`src/rtl/secded_stream_encoder.sv`:
```
// rtl/secded_stream_encoder.sv - two-stage pipelined SEC-DED (extended Hamming) stream encoder
module secded_stream_encoder #(
    parameter int AMBA_WORD = 32,
    parameter int CNT_WIDTH = 16
) (
    input  logic                 clk,
    input  logic                 rst,
    input  logic                 in_valid,
    output logic                 in_ready,
    input  logic [AMBA_WORD-1:0] in_data,
    input  logic [1:0]           in_mode,
    output logic                 out_valid,
    input  logic                 out_ready,
    output logic [AMBA_WORD-1:0] out_data,
    output logic [1:0]           out_mode,
    output logic                 err_mode,
    input  logic                 cnt_clr,
    output logic [CNT_WIDTH-1:0] word_cnt
);

    localparam logic [1:0] MODE_ILLEGAL = 2'd3;

    // Build the codeword from already-masked data. Column for d[i] walks the
    // integers from 3 upward, skipping powers of two; data bits above K are
    // zero so they contribute nothing and the upper parity bits stay zero.
    function automatic logic [31:0] encode(input logic [25:0] d, input logic [1:0] mode);
        logic [4:0]  p;
        logic [4:0]  col;
        logic        ov;
        logic [31:0] cw;
        p   = '0;
        col = 5'd3;
        for (int i = 0; i < 26; i++) begin
            if (d[i]) begin
                p = p ^ col;
            end
            col = col + 5'd1;
            if ((col & (col - 5'd1)) == 5'd0) begin
                col = col + 5'd1;
            end
        end
        ov = (^d) ^ (^p);
        case (mode)
            2'd0:    cw = {24'd0, d[3:0], ov, p[2:0]};
            2'd1:    cw = {16'd0, d[10:0], ov, p[3:0]};
            default: cw = {d[25:0], ov, p[4:0]};
        endcase
        return cw;
    endfunction

    logic                 s1_valid_q;
    logic [25:0]          s1_data_q;
    logic [1:0]           s1_mode_q;
    logic                 out_valid_q;
    logic [AMBA_WORD-1:0] out_data_q;
    logic [1:0]           out_mode_q;
    logic                 err_q;
    logic [CNT_WIDTH-1:0] cnt_q;
    logic [CNT_WIDTH-1:0] cnt_d;

    logic        s2_ready;
    logic        s1_adv;
    logic        accept;
    logic        accept_legal;
    logic [25:0] in_masked;
    logic [31:0] s1_cw;
    logic        unused_in_bits;

    assign unused_in_bits = ^in_data[AMBA_WORD-1:26];

    // Handshake: S2 frees when empty or draining; S1 frees when it advances.
    assign s2_ready     = !out_valid_q || out_ready;
    assign s1_adv       = s1_valid_q && s2_ready;
    assign in_ready     = !s1_valid_q || s1_adv;
    assign accept       = in_valid && in_ready;
    assign accept_legal = accept && (in_mode != MODE_ILLEGAL);

    // Keep only the K data bits selected by the word's mode.
    always_comb begin
        in_masked = '0;
        case (in_mode)
            2'd0:    in_masked[3:0]  = in_data[3:0];
            2'd1:    in_masked[10:0] = in_data[10:0];
            default: in_masked       = in_data[25:0];
        endcase
    end

    // Parity generation sits between S1 and S2.
    always_comb begin
        s1_cw = encode(s1_data_q, s1_mode_q);
    end

    // S1: illegal-mode words are accepted but never occupy the stage.
    always_ff @(posedge clk or negedge rst) begin
        if (!rst) begin
            s1_valid_q <= 1'b0;
            s1_data_q  <= '0;
            s1_mode_q  <= 2'd0;
        end else if (accept_legal) begin
            s1_valid_q <= 1'b1;
            s1_data_q  <= in_masked;
            s1_mode_q  <= in_mode;
        end else if (s1_adv) begin
            s1_valid_q <= 1'b0;
        end
    end

    // S2 output registers: hold the codeword stable while stalled.
    always_ff @(posedge clk or negedge rst) begin
        if (!rst) begin
            out_valid_q <= 1'b0;
            out_data_q  <= '0;
            out_mode_q  <= 2'd0;
        end else if (s1_adv) begin
            out_valid_q <= 1'b1;
            out_data_q  <= AMBA_WORD'(s1_cw);
            out_mode_q  <= s1_mode_q;
        end else if (out_ready) begin
            out_valid_q <= 1'b0;
        end
    end

    // Illegal-mode flag: one pulse per dropped word, the cycle after acceptance.
    always_ff @(posedge clk or negedge rst) begin
        if (!rst) begin
            err_q <= 1'b0;
        end else begin
            err_q <= accept && (in_mode == MODE_ILLEGAL);
        end
    end

    // Delivered-word counter next state: clear wins, then saturating increment.
    always_comb begin
        cnt_d = cnt_q;
        if (cnt_clr) begin
            cnt_d = '0;
        end else if (out_valid_q && out_ready && (cnt_q != '1)) begin
            cnt_d = cnt_q + CNT_WIDTH'(1);
        end
    end

    // Delivered-word counter register.
    always_ff @(posedge clk or negedge rst) begin
        if (!rst) begin
            cnt_q <= '0;
        end else begin
            cnt_q <= cnt_d;
        end
    end

    assign out_valid = out_valid_q;
    assign out_data  = out_data_q;
    assign out_mode  = out_mode_q;
    assign err_mode  = err_q;
    assign word_cnt  = cnt_q;

endmodule

```
`config.mk`:
```
export PLATFORM = ihp-sg13g2
export DESIGN_NAME = secded_stream_encoder
export DESIGN_NICKNAME = d
export VERILOG_FILES = /design/src/rtl/secded_stream_encoder.sv
export SDC_FILE = /design/constraint.sdc
export NUM_CORES = 1
export LEC_CHECK = 0
export ABC_AREA = 1
export BUFFER_PORTS_ARGS = -buffer_cell sg13g2_buf_2
export CAP_MARGIN = 20
export CORE_MARGIN = 25
export CORE_UTILIZATION = 50
export DETAILED_ROUTE_END_ITERATION = 8
export PLACE_DENSITY = 0.82
export RECOVER_POWER = 50
export SLEW_MARGIN = 20
export SYNTH_ARGS = -nofsm -noshare
export SYNTH_HDL_FRONTEND = slang
export SYNTH_SLANG_ARGS = --single-unit
```
`constraint.sdc`:
```
create_clock -name clk -period 4.55 [get_ports clk]
set_clock_uncertainty 0.1 [all_clocks]
set_input_delay 0.91 -clock clk [delete_from_list [all_inputs] [get_ports clk]]
set_output_delay 0.91 -clock clk [all_outputs]
set_load 0.01 [all_outputs]
```
# Word-level counts from Yosys, hierarchy flattened
# Cells that the tools add are included.
[op_classes] addsub=1 n_eq_ne=5 n_mux=35 bitwise_logic=26 reduce_logical=18
[op_table] cell="$mux 5" n=15
[op_table] cell="$pmux 32 s2" n=1
[op_table] cell="$mux 16" n=2
[op_table] cell="$not 3->3" n=10
[op_table] cell="$mux 4" n=7
[op_table] cell="$reduce_xor 26->1" n=1
[op_table] cell="$not 4->4" n=5
[op_table] cell="$not 2->2" n=9
[op_table] cell="$add 16x1->16 const B" n=1
[op_table] cell="$ne 16x16->1 const B" n=1
[op_table] cell="$mux 15" n=1
[op_table] cell="$mux 3" n=3
[op_table] cell="$mux 7" n=1
[op_table] cell="$logic_and 1x1->1" n=6
[op_table] cell="$reduce_bool 2->1" n=3
[op_table] cell="$not 5->5" n=1
[op_table] cell="$reduce_xor 5->1" n=1
[op_table] cell="$eq 2x1->1 const B" n=2
[op_table] cell="$logic_not 2->1" n=2
[op_table] cell="$mux 1" n=4
[op_table] cell="$eq 2x2->1 const B" n=1
[op_table] cell="$logic_not 1->1" n=2
[op_table] cell="$logic_or 1x1->1" n=2
[op_table] cell="$mux 2" n=1
[op_table] cell="3 further kinds" n=3
[word_totals] regBits=81 input_bits=39

# Logic depth before layout (Yosys ltp)
# Gate-level depths: netlist (run 1).
[depth] word_depth=54 mapped_depth=16

# Worst setup path before layout (run 1)
# Ideal clock, no wire load.
[synth_timing] kind="input to output" start="input out_ready" end="output in_ready" arrival_time_ns=1.076 slack_ns=2.464 cell_stages=2 path_buffers=0 path_cell_list="inv_1 nand3_1"
[synth_via] elab_chain_len=3
[synth_rtl] element="from (decl)" line_no="13" source="input logic out_ready,"
[synth_rtl] element="$logic_or 1x1->1" line_no="72" source="assign s2_ready = !out_valid_q || out_ready;"
[synth_rtl] element="$logic_and 1x1->1" line_no="73" source="assign s1_adv = s1_valid_q && s2_ready;"
[synth_rtl] element="$logic_or 1x1->1" line_no="74" source="assign in_ready = !s1_valid_q || s1_adv;"
[synth_rtl] element="to (decl)" line_no="9" source="output logic in_ready,"
# No other way between the ends.

# Worst setup path after layout (run 1)
# Ends and elaborated chain as after synthesis.

==> results.md, run 1 <==
- Outcome: complete, but fails checks
- Failing checks: max-fanout violations
- Final setup fails: 0
- Core Area: 15810 um^2
- RSZ-0062 raised after global routing: false
- Initial core utilization: 0.5129
- Setup_tns: 0 ns
- Final hold violations: 0
- Metal3 usage: 0.1134
- Worst Tran Pin Value: 0.2765 ns
- Pin count of the biggest net entering global routing: 17
- CTS root buf: buf_4
- Net Switching: 0.6544 mW
- Global-route wire length before repair: 25.80 mm
- Height of the die: 177.3 um
- Switching Fraction: 0.2809
- Seq cells post-synth: 81
- Worst Hold Launch: out_data[10]$_DFFE_PN0P_
- DR vias/cell: 5.835
- Clock power share: 0.203
- CTS tree: done
- Minimum clock period: 2.321 ns
- Die area: 31450 um^2
- Post-CTS sizing: 0
- Iteration-0 DRC count of the detailed router: 215
- Maximum buffer depth of the clock tree: 2
- Combinational fraction of design power: 0.288
- Clk Latency, worst-skew pair: 0.34 ns
- Critical-path top delay cell: nand3_1
- GR Metal4 Demand/Resource: 0.005290
- Syn_nets: 580
- Required @ worst endpoint: 3.54 ns
- Worst R2R Start: word_cnt[0]$_DFFE_PN0P_
- CP startpoint kind: input pin
- DRC: 0
- Most frequent cells in the layout: nand2_1, dfrbpq_1, inv_1
- Max FO, Critical Path: 3
- Busiest grt layer: Metal2
- Wire per inst: 24.61 um
- Kind of critical path: input pin to output port
- Cell Area, Synth: 8107 um^2
- GRT overflow: 0
- Reg clk slew, reported paths: 0.03 ns
- Port-buffer cells: 85
- Relative max-transition margin: 0.8897
- Post-CTS setup repair buffer count: 0
- Row cnt: 33
- Ant diodes: 0
- Tapcells: 0
- Predominant post-synthesis flop cell: dfrbpq_1
- Sequential share of the synthesized area: 0.4895
- Tot GR Track Use: 0.07261
- Pre-Repair DR Iteration Count: 4
- Die width: 177.3 um
- Synth Warn #: 1
- Fraction of layout instances using a drive strength above 1: 0.1667
- Initial antenna violation count: 0
- Nets: 692
- Internal Power: 1.675 mW
- Post-DP HPWL: 13.04 mm
- Hold crit path type: register to register
- Hold-fix buffers at CTS: 0
- Fillers: 860
- Post-Place Cells: 634
- Metal2 Track Usage GR: 0.1796
- Crit path cell chain: buf_1 -> inv_1 -> nand3_1 -> buf_2
- Yosys cell types: 24
- Via count: 3886
- Fin. max-slew vios: 0
- Overall power: 2.329 mW
- P per Cell Area: 249.0 nW/um^2
- H-tree depth: 4
- Routed WL: 16.39 mm
- CP Capture Type: output port
- Pins over their fanout limit: 1
- RD Place Congestion: 0.5175
- Vias in the first global route: 3941
- Worst path arrival time: 1.31 ns
- Mapped Cells: 541
- Cell family with most CP delay: buffers and inverters
- Worst Setup SP: out_ready
- Maximum vdd drop: 3.475 mV
- CTS buffer count: 17
- MaxCap Viol Count: 0
- Synth-to-layout area growth: 15.40%
- CP peak stage delay: 0.15 ns
- Fin Hold WS: 0.1889 ns
- I/O Pins: 92
- Reg power frac: 0.509
- CTS Sinks: 81
- Synth Area per Inst: 14.98 um^2
- Finished Layout Cells: 666
- CP bufs+invs: 3
- Post-route ant nets: 0
- Fmax: 430.9 MHz
- Fin crit share: 0.5100
- Leakage power: 452.3 nW
- Commonest non-fill, non-tap cell in the layout: nand2_1
-- stage by stage --
step / util / setup WS [ns] / instance area, um^2
global route: 0.5918 / 2.034 / 9355
floorplan: - / 2.464 / 8107
detailed placement: 0.5638 / 2.193 / 8912
CTS: 0.5938 / 2.220 / 9386
global placement: 0.5638 / 2.274 / 8912
finish: 0.5918 / 2.229 / 9355
-- power groups by stage --
stage / logic [mW] / registers [mW] / clock network [mW]
2_1_floorplan: 0.475 / 1.19 / 0
3_5_place_dp: 0.674 / 1.20 / 0
6_report: 0.671 / 1.19 / 0.473
3_3_place_gp: 0.652 / 1.19 / 0
4_1_cts: 0.681 / 1.19 / 0.483
5_1_grt: 0.750 / 1.20 / 0.515
-- kinds of logic (layout without fill, tap and decap cells) --
kind of cell | after synthesis | after routing | share of synthesized area
mux | 1 | 1 | 0.002238
buf+inv | 87 | 212 | 0.06871
simple gates | 232 | 232 | 0.2382
compound gates | 79 | 79 | 0.09216
flops | 81 | 81 | 0.4895
xor+xnor | 61 | 61 | 0.1092
-- final timing paths --
path                                            endpoint  slack (ns)  depth (start not counted)
worst max-delay path                            in_ready        2.23                          4
worst min-delay path            out_data[10]$_DFFE_PN0P_        0.19                          2
worst max register to register  word_cnt[10]$_DFFE_PN0P_        2.25                         12
worst min register to register  out_data[10]$_DFFE_PN0P_        0.19                          2
max in group asynchronous       word_cnt[13]$_DFFE_PN0P_        2.66                          5
min in group asynchronous       out_data[26]$_DFFE_PN0P_        0.73                          1
-- state kept, by name, summed over array words and instances (netlist names) --
signal,flops
err_mode,1
out_data,32
out_mode,2
out_valid,1
s1_data_q,26
s1_mode_q,2
s1_valid_q,1
word_cnt,16
-- synthesized netlist by cell type (3+ instances only) --
cell type / n / share of area
nand2_1: 108 / 0.097
dfrbpq_1: 81 / 0.49
inv_1: 54 / 0.036
o21ai_1: 54 / 0.060
nand3_1: 52 / 0.058
xnor2_1: 49 / 0.088
buf_1: 31 / 0.028
nor2_1: 26 / 0.023
nand2_2: 23 / 0.031
nor3_1: 13 / 0.015
a22oi_1: 12 / 0.016
xor2_1: 12 / 0.021
a21oi_1: 11 / 0.012
nand4_1: 3 / 0.0040
nor3_2: 3 / 0.0060
-- worst min-delay path, cell delays in order, from the launching register on --
cell and delay [ns]:
dfrbpq_1 0.18, nand2_1 0.04, o21ai_1 0.04
-- layer usage --
| metal | wire length (um) | part of all wire |
|---|---|---|
| Metal4 | 805 | 0.049 |
| Metal5 | 0 | 0 |
| Metal3 | 7294 | 0.44 |
| Metal2 | 8292 | 0.51 |
-- cell type report --
type / count / area, um^2 / share of cell area
inverters: 54 / 293.9 / 0.03142
flip-flops and latches: 81 / 3968 / 0.4242
clock buffers: 17 / 391.9 / 0.04189
clock inverters: 15 / 81.65 / 0.008728
multi-input cells: 373 / 3582 / 0.3829
repair buffers: 126 / 1038 / 0.1109
Power figures use the tool's default switching activity.
==> inputs of run 2 (changes only) <==
--- a/config.mk
+++ b/config.mk
@@ -11,7 +11,7 @@
 export CORE_MARGIN = 25
 export CORE_UTILIZATION = 50
 export DETAILED_ROUTE_END_ITERATION = 8
-export PLACE_DENSITY = 0.82
+export PLACE_DENSITY = 0.85
 export RECOVER_POWER = 50
 export SLEW_MARGIN = 20
 export SYNTH_ARGS = -nofsm -noshare
==> constraint.sdc (replaced) <==
create_clock -name clk -period 2 [get_ports clk]
set_clock_uncertainty 0.1 [all_clocks]
set_input_delay 0.4 -clock clk [delete_from_list [all_inputs] [get_ports clk]]
set_output_delay 0.4 -clock clk [all_outputs]
set_load 0.01 [all_outputs]
==> run 2 against run 1 <==
Against the previous run: non-clock buffer count rose by 8; worst setup slack got worse by 2.1 ns; the run still ends with max-fanout violations unresolved; highest routed layer is now Metal5; via count rose by 0.41%; sequential share of layout area fell by 0.27 points; cell area rose by 0.64%; clock power rose by 130%; register-to-register slack got worse by 2.1 ns; sequential power rose by 130%; combinational power rose by 130%; power rose by 130%; critical path depth rose by 8; die area did not move.
==> results.md, run 2 (synthesis results as in run 1) <==
- Pre-Repair DR Iteration Count: 4
- Worst R2R Start: word_cnt[0]$_DFFE_PN0P_
- Relative max-transition margin: 0.8877
- Critical-path top delay cell: dfrbpq_1
- Tot GR Track Use: 0.07095
- Outcome: complete, but fails checks
- Port-buffer cells: 85
- Hold-fix buffers at CTS: 0
- Post-DP HPWL: 13.15 mm
- P per Cell Area: 561.9 nW/um^2
- RSZ-0062 raised after global routing: false
- RD Place Congestion: 0.5188
- Fin Hold WS: 0.1258 ns
- Clk Latency, worst-skew pair: 0.34 ns
- Cell family with most CP delay: simple AND/OR/NAND/NOR gates
- Synth-to-layout area growth: 16.14%
- Maximum buffer depth of the clock tree: 2
- Die area: 31450 um^2
- Worst Tran Pin Value: 0.2816 ns
- Setup_tns: 0 ns
- Max FO, Critical Path: 6
- Maximum vdd drop: 9.843 mV
- CTS Sinks: 81
- Max reg flops: 32
- Die width: 177.3 um
- Worst path arrival time: 1.95 ns
- Crit path cell chain: nand2_2 -> nor3_2 -> nand4_1 -> buf_2 -> nor3_2 -> nand4_1 -> nor3_2 -> nand3_1 -> nand2_2 -> buf_1 -> nand3_1 -> nand2_1
- Nets: 700
- Height of the die: 177.3 um
- CTS tree: done
- Most frequent cells in the layout: nand2_1, dfrbpq_1, inv_1, buf_2, buf_1
- Leakage power: 450.4 nW
- Vias in the first global route: 3811
- Post-route ant nets: 0
- Iteration-0 DRC count of the detailed router: 203
- Fin. max-slew vios: 0
- CTS root buf: buf_4
- Kind of critical path: register to register
- CP startpoint kind: register
- WL Metal4: 718 um
- Worst Hold Launch: in_data[3]
- Pins over their fanout limit: 1
- Hold Path Cell Cnt: 3
- MaxCap Viol Count: 0
- Most frequent cell on the critical path: nor3_2
- CTS buffer count: 17
- CP bufs+invs: 2
- FF-to-FF path depth: 12
- Minimum clock period: 1.827 ns
- Worst Hold End: s1_data_q[3]$_DFFE_PN0P_
- Ant diodes: 0
- GRT overflow: 0
- Tapcells: 0
- CP Capture Type: register
- Failing checks: max-fanout violations
- Core Area: 15810 um^2
- Routed length on Metal3: 7.256 mm
- Fillers: 841
- Reg clk slew, reported paths: 0.04 ns
- I/O Pins: 92
- Via count: 3902
- Pin count of the biggest net entering global routing: 17
- Global-route wire length before repair: 25.03 mm
- Final hold violations: 0
- Required @ worst endpoint: 2.12 ns
- Initial core utilization: 0.5129
- Wire per inst: 24.06 um
- Routed WL: 16.22 mm
- Fin crit share: 0.9136
- Fraction of layout instances using a drive strength above 1: 0.1662
- Final setup fails: 0
- Fmax: 547.3 MHz
- Critical R2R Capture: word_cnt[3]$_DFFE_PN0P_
- Commonest non-fill, non-tap cell in the layout: nand2_1
- Hold crit path type: input pin to register
- Routed length on Metal2: 8.234 mm
- CP peak stage delay: 0.22 ns
- DR vias/cell: 5.789
- Initial antenna violation count: 0
- DRC: 0
- Worst Setup SP: word_cnt[0]$_DFFE_PN0P_
- R2R Setup Slk: 0.17 ns
- Row cnt: 33
- H-tree depth: 4
run 2: cell count changes in the layout (fill, tap and decap cells not counted):
| cell | before | now |
|---|---|---|
| buf_1 | 58 | 65 |
| buf_2 | 68 | 69 |
run 2: through the flow:
stage                     utilization  total power, mW  std cells  setup slack [ns]  area (um^2)
final                          0.5956            5.291        674            0.1728         9415
after global routing           0.5956            5.595        674           0.02298         9415
after CTS                      0.5975            5.356        673            0.1238         9444
after detailed placement       0.5675            4.277        641            0.1412         8970
after global placement         0.5675            4.201        641            0.2011         8970
after floorplan                     -            3.790        541            0.2749         8107
run 2: report_power, final:
part | switching (mW) | internal [mW]
combinational | 0.901 | 0.622
sequential | 0.137 | 2.56
clock | 0.442 | 0.626
total | 1.48 | 3.81
run 2: worst max path at each step:
| stage | to | cells past startpoint |
|---|---|---|
| after global placement | word_cnt[11]$_DFFE_PN0P_ | 12 |
| final | word_cnt[3]$_DFFE_PN0P_ | 12 |
| after CTS | word_cnt[10]$_DFFE_PN0P_ | 11 |
| after detailed placement | word_cnt[10]$_DFFE_PN0P_ | 11 |
| after floorplan | word_cnt[5]$_DFFE_PN0P_ | 12 |
| after global routing | word_cnt[3]$_DFFE_PN0P_ | 12 |
run 2: layer usage:
metal / vias to the layer above / share of wire / GRT usage
Metal5: - / 0.00037 / 0
Metal4: 2 / 0.044 / 0.0001430
Metal3: 134 / 0.45 / 0.1133
Metal2: 1711 / 0.51 / 0.1773
Metal1: 2055 / - / -
run 2: tightest hold or removal path, cell delays in order:
cell and delay [ns]:
buf_2 0.06, nand2_1 0.04, o21ai_1 0.04
run 2: cell type report:
type / count / area (um^2) / area share
clock buffers: 17 / 391.9 / 0.04163
clock inverters: 15 / 81.65 / 0.008672
inverters: 54 / 293.9 / 0.03122
multi-input cells: 373 / 3582 / 0.3804
flip-flops and latches: 81 / 3968 / 0.4215
repair buffers: 134 / 1098 / 0.1166
run 2: repair_timing:
item | in CTS | in global routing
gates resized for setup | 0 | 2
setup buffers | 0 | 1
setup endpoints to repair | 0 | 12
==> inputs of run 3 (changes only) <==
--- a/config.mk
+++ b/config.mk
@@ -8,10 +8,12 @@
 export ABC_AREA = 1
 export BUFFER_PORTS_ARGS = -buffer_cell sg13g2_buf_2
 export CAP_MARGIN = 20
+export CELL_PAD_IN_SITES_DETAIL_PLACEMENT = 0
+export CELL_PAD_IN_SITES_GLOBAL_PLACEMENT = 2
 export CORE_MARGIN = 25
-export CORE_UTILIZATION = 50
+export CORE_UTILIZATION = 32
 export DETAILED_ROUTE_END_ITERATION = 8
-export PLACE_DENSITY = 0.85
+export PLACE_DENSITY_LB_ADDON = 0.1
 export RECOVER_POWER = 50
 export SLEW_MARGIN = 20
 export SYNTH_ARGS = -nofsm -noshare
==> run 3 against run 2 <==
Against the previous run: count of clock-buffer cells in the layout unchanged; wire length rose by 12%; cell count up 1.2%; largest cell class unchanged; the run still ends with max-fanout violations unresolved.
==> results.md, run 3 (synthesis results as in run 1) <==
- Vias in the first global route: 4191
- Register area: 3968 um^2
- Tot GR Track Use: 0.05743
- Wire per inst: 26.73 um
- CTS Sinks: 81
- Iteration-0 DRC count of the detailed router: 192
- Setup_tns: 0 ns
- Pin count of the biggest net entering global routing: 17
- Post-route ant nets: 0
- Fillers: 1610
- Pins over their fanout limit: 1
- Worst Tran Pin Value: 0.2613 ns
- Post-CTS setup repair buffer count: 0
- Post-DP HPWL: 14.61 mm
- Reg clk slew, reported paths: 0.03 ns
- CTS tree: done
- Fin. max-slew vios: 0
- Maximum buffer depth of the clock tree: 2
- Area of the multi-input gates: 3582 um^2
- Fin crit share: 0.8621
- Initial antenna violation count: 0
- Fraction of layout instances using a drive strength above 1: 0.1657
- Synth-to-layout area growth: 21.60%
- CTS buffer count: 17
- Tapcells: 0
- P per Cell Area: 612.2 nW/um^2
- Hold-fix buffers at CTS: 0
- CP Capture Type: register
- Via count: 3794
- Cell family with most CP delay: simple AND/OR/NAND/NOR gates
- Most frequent cells in the layout: nand2_1, dfrbpq_1, buf_1
- Commonest non-fill, non-tap cell in the layout: nand2_1
- CP peak stage delay: 0.22 ns
- FF-to-FF path depth: 12
- RD Place Congestion: 0.4887
- Die area: 43750 um^2
- MaxCap Viol Count: 0
- Fmax: 580.0 MHz
- Minimum clock period: 1.724 ns
- Final setup fails: 0
- Failing checks: max-fanout violations
- Leakage power: 962.4 nW
- Hold Path Cell Cnt: 3
- Pre-Repair DR Iteration Count: 4
- Routed WL: 18.23 mm
- Row cnt: 41
- I/O Pins: 92
- Maximum vdd drop: 6.640 mV
- GRT overflow: 0
- Nets: 708
- Critical-path top delay cell: nand4_1
- Initial core utilization: 0.3302
- Crit path cell chain: nand2_2 -> nor3_2 -> nand4_1 -> nor3_2 -> nand4_1 -> nor3_2 -> nand3_1 -> nand2_2 -> nand2_2 -> buf_4 -> nand2_1 -> nand2_1
- RSZ-0062 raised after global routing: false
- Port-buffer cells: 85
- Clk Latency, worst-skew pair: 0.31 ns
- Max reg flops: 32
- Max FO, Critical Path: 7
- Overall power: 6.035 mW
- DRC: 0
- Ant diodes: 0
- CP startpoint kind: register
- CP bufs+invs: 1
- Global-route wire length before repair: 28.45 mm
- Crit. path cell count: 12
- Required @ worst endpoint: 2.07 ns
- Core Area: 24550 um^2
- CTS root buf: buf_8
- Kind of critical path: register to register
- Post-CTS sizing: 0
- H-tree depth: 4
- Hold crit path type: input pin to register
- DR vias/cell: 5.563
- Height of the die: 209.2 um
- Worst path arrival time: 1.80 ns
- Final hold violations: 0
- Die width: 209.2 um
- Outcome: complete, but fails checks
- Relative max-transition margin: 0.8958
[run 3: area by class of cell]
cell class | instances | area share
clock buffers | 17 | 0.07602
clock inverters | 15 | 0.008283
inverters | 54 | 0.02982
multi-input cells | 373 | 0.3633
flip-flops and latches | 81 | 0.4025
repair buffers | 142 | 0.1200
[run 3: path summary, 6_finish.rpt]
kind,slack [ns],to,startpoint
worst max-delay path,0.28,word_cnt[2]$_DFFE_PN0P_,word_cnt[1]$_DFFE_PN0P_
worst min register to register,0.18,out_data[9]$_DFFE_PN0P_,out_data[9]$_DFFE_PN0P_
worst min-delay path,0.16,s1_data_q[0]$_DFFE_PN0P_,in_data[0]
min in group asynchronous,0.39,s1_data_q[20]$_DFFE_PN0P_,rst
worst max register to register,0.28,word_cnt[2]$_DFFE_PN0P_,word_cnt[1]$_DFFE_PN0P_
max in group asynchronous,0.84,out_data[17]$_DFFE_PN0P_,rst
[run 3: report_power, final]
| part | switching [mW] | internal [mW] |
|---|---|---|
| sequential | 0.139 | 2.57 |
| clock | 0.561 | 1.22 |
| combinational | 0.908 | 0.640 |
[run 3: metal layers]
layer	vias up	global-route usage	routed length [um]
Metal3	25	0.1045	9221
Metal2	1689	0.1270	8822
Metal5	-	0	0
Metal1	2080	-	-
Metal4	0	0.00009832	183
[run 3: tightest hold or removal path: stages]
cell,delay [ns]
buf_2,0.06
nand2_1,0.03
o21ai_1,0.04
[run 3: metrics by stage]
step | setup slack, ns | utilization | std cells | hold WS [ns] | instance area, um^2
2_1_floorplan | 0.2749 | - | 541 | 0.1941 | 8107
3_3_place_gp | 0.2574 | 0.3693 | 650 | 0.1767 | 9067
3_5_place_dp | 0.2512 | 0.3693 | 650 | 0.1801 | 9067
4_1_cts | 0.2330 | 0.4032 | 682 | 0.1399 | 9898
5_1_grt | 0.07508 | 0.4016 | 682 | 0.1115 | 9858
6_report | 0.2759 | 0.4016 | 682 | 0.1602 | 9858
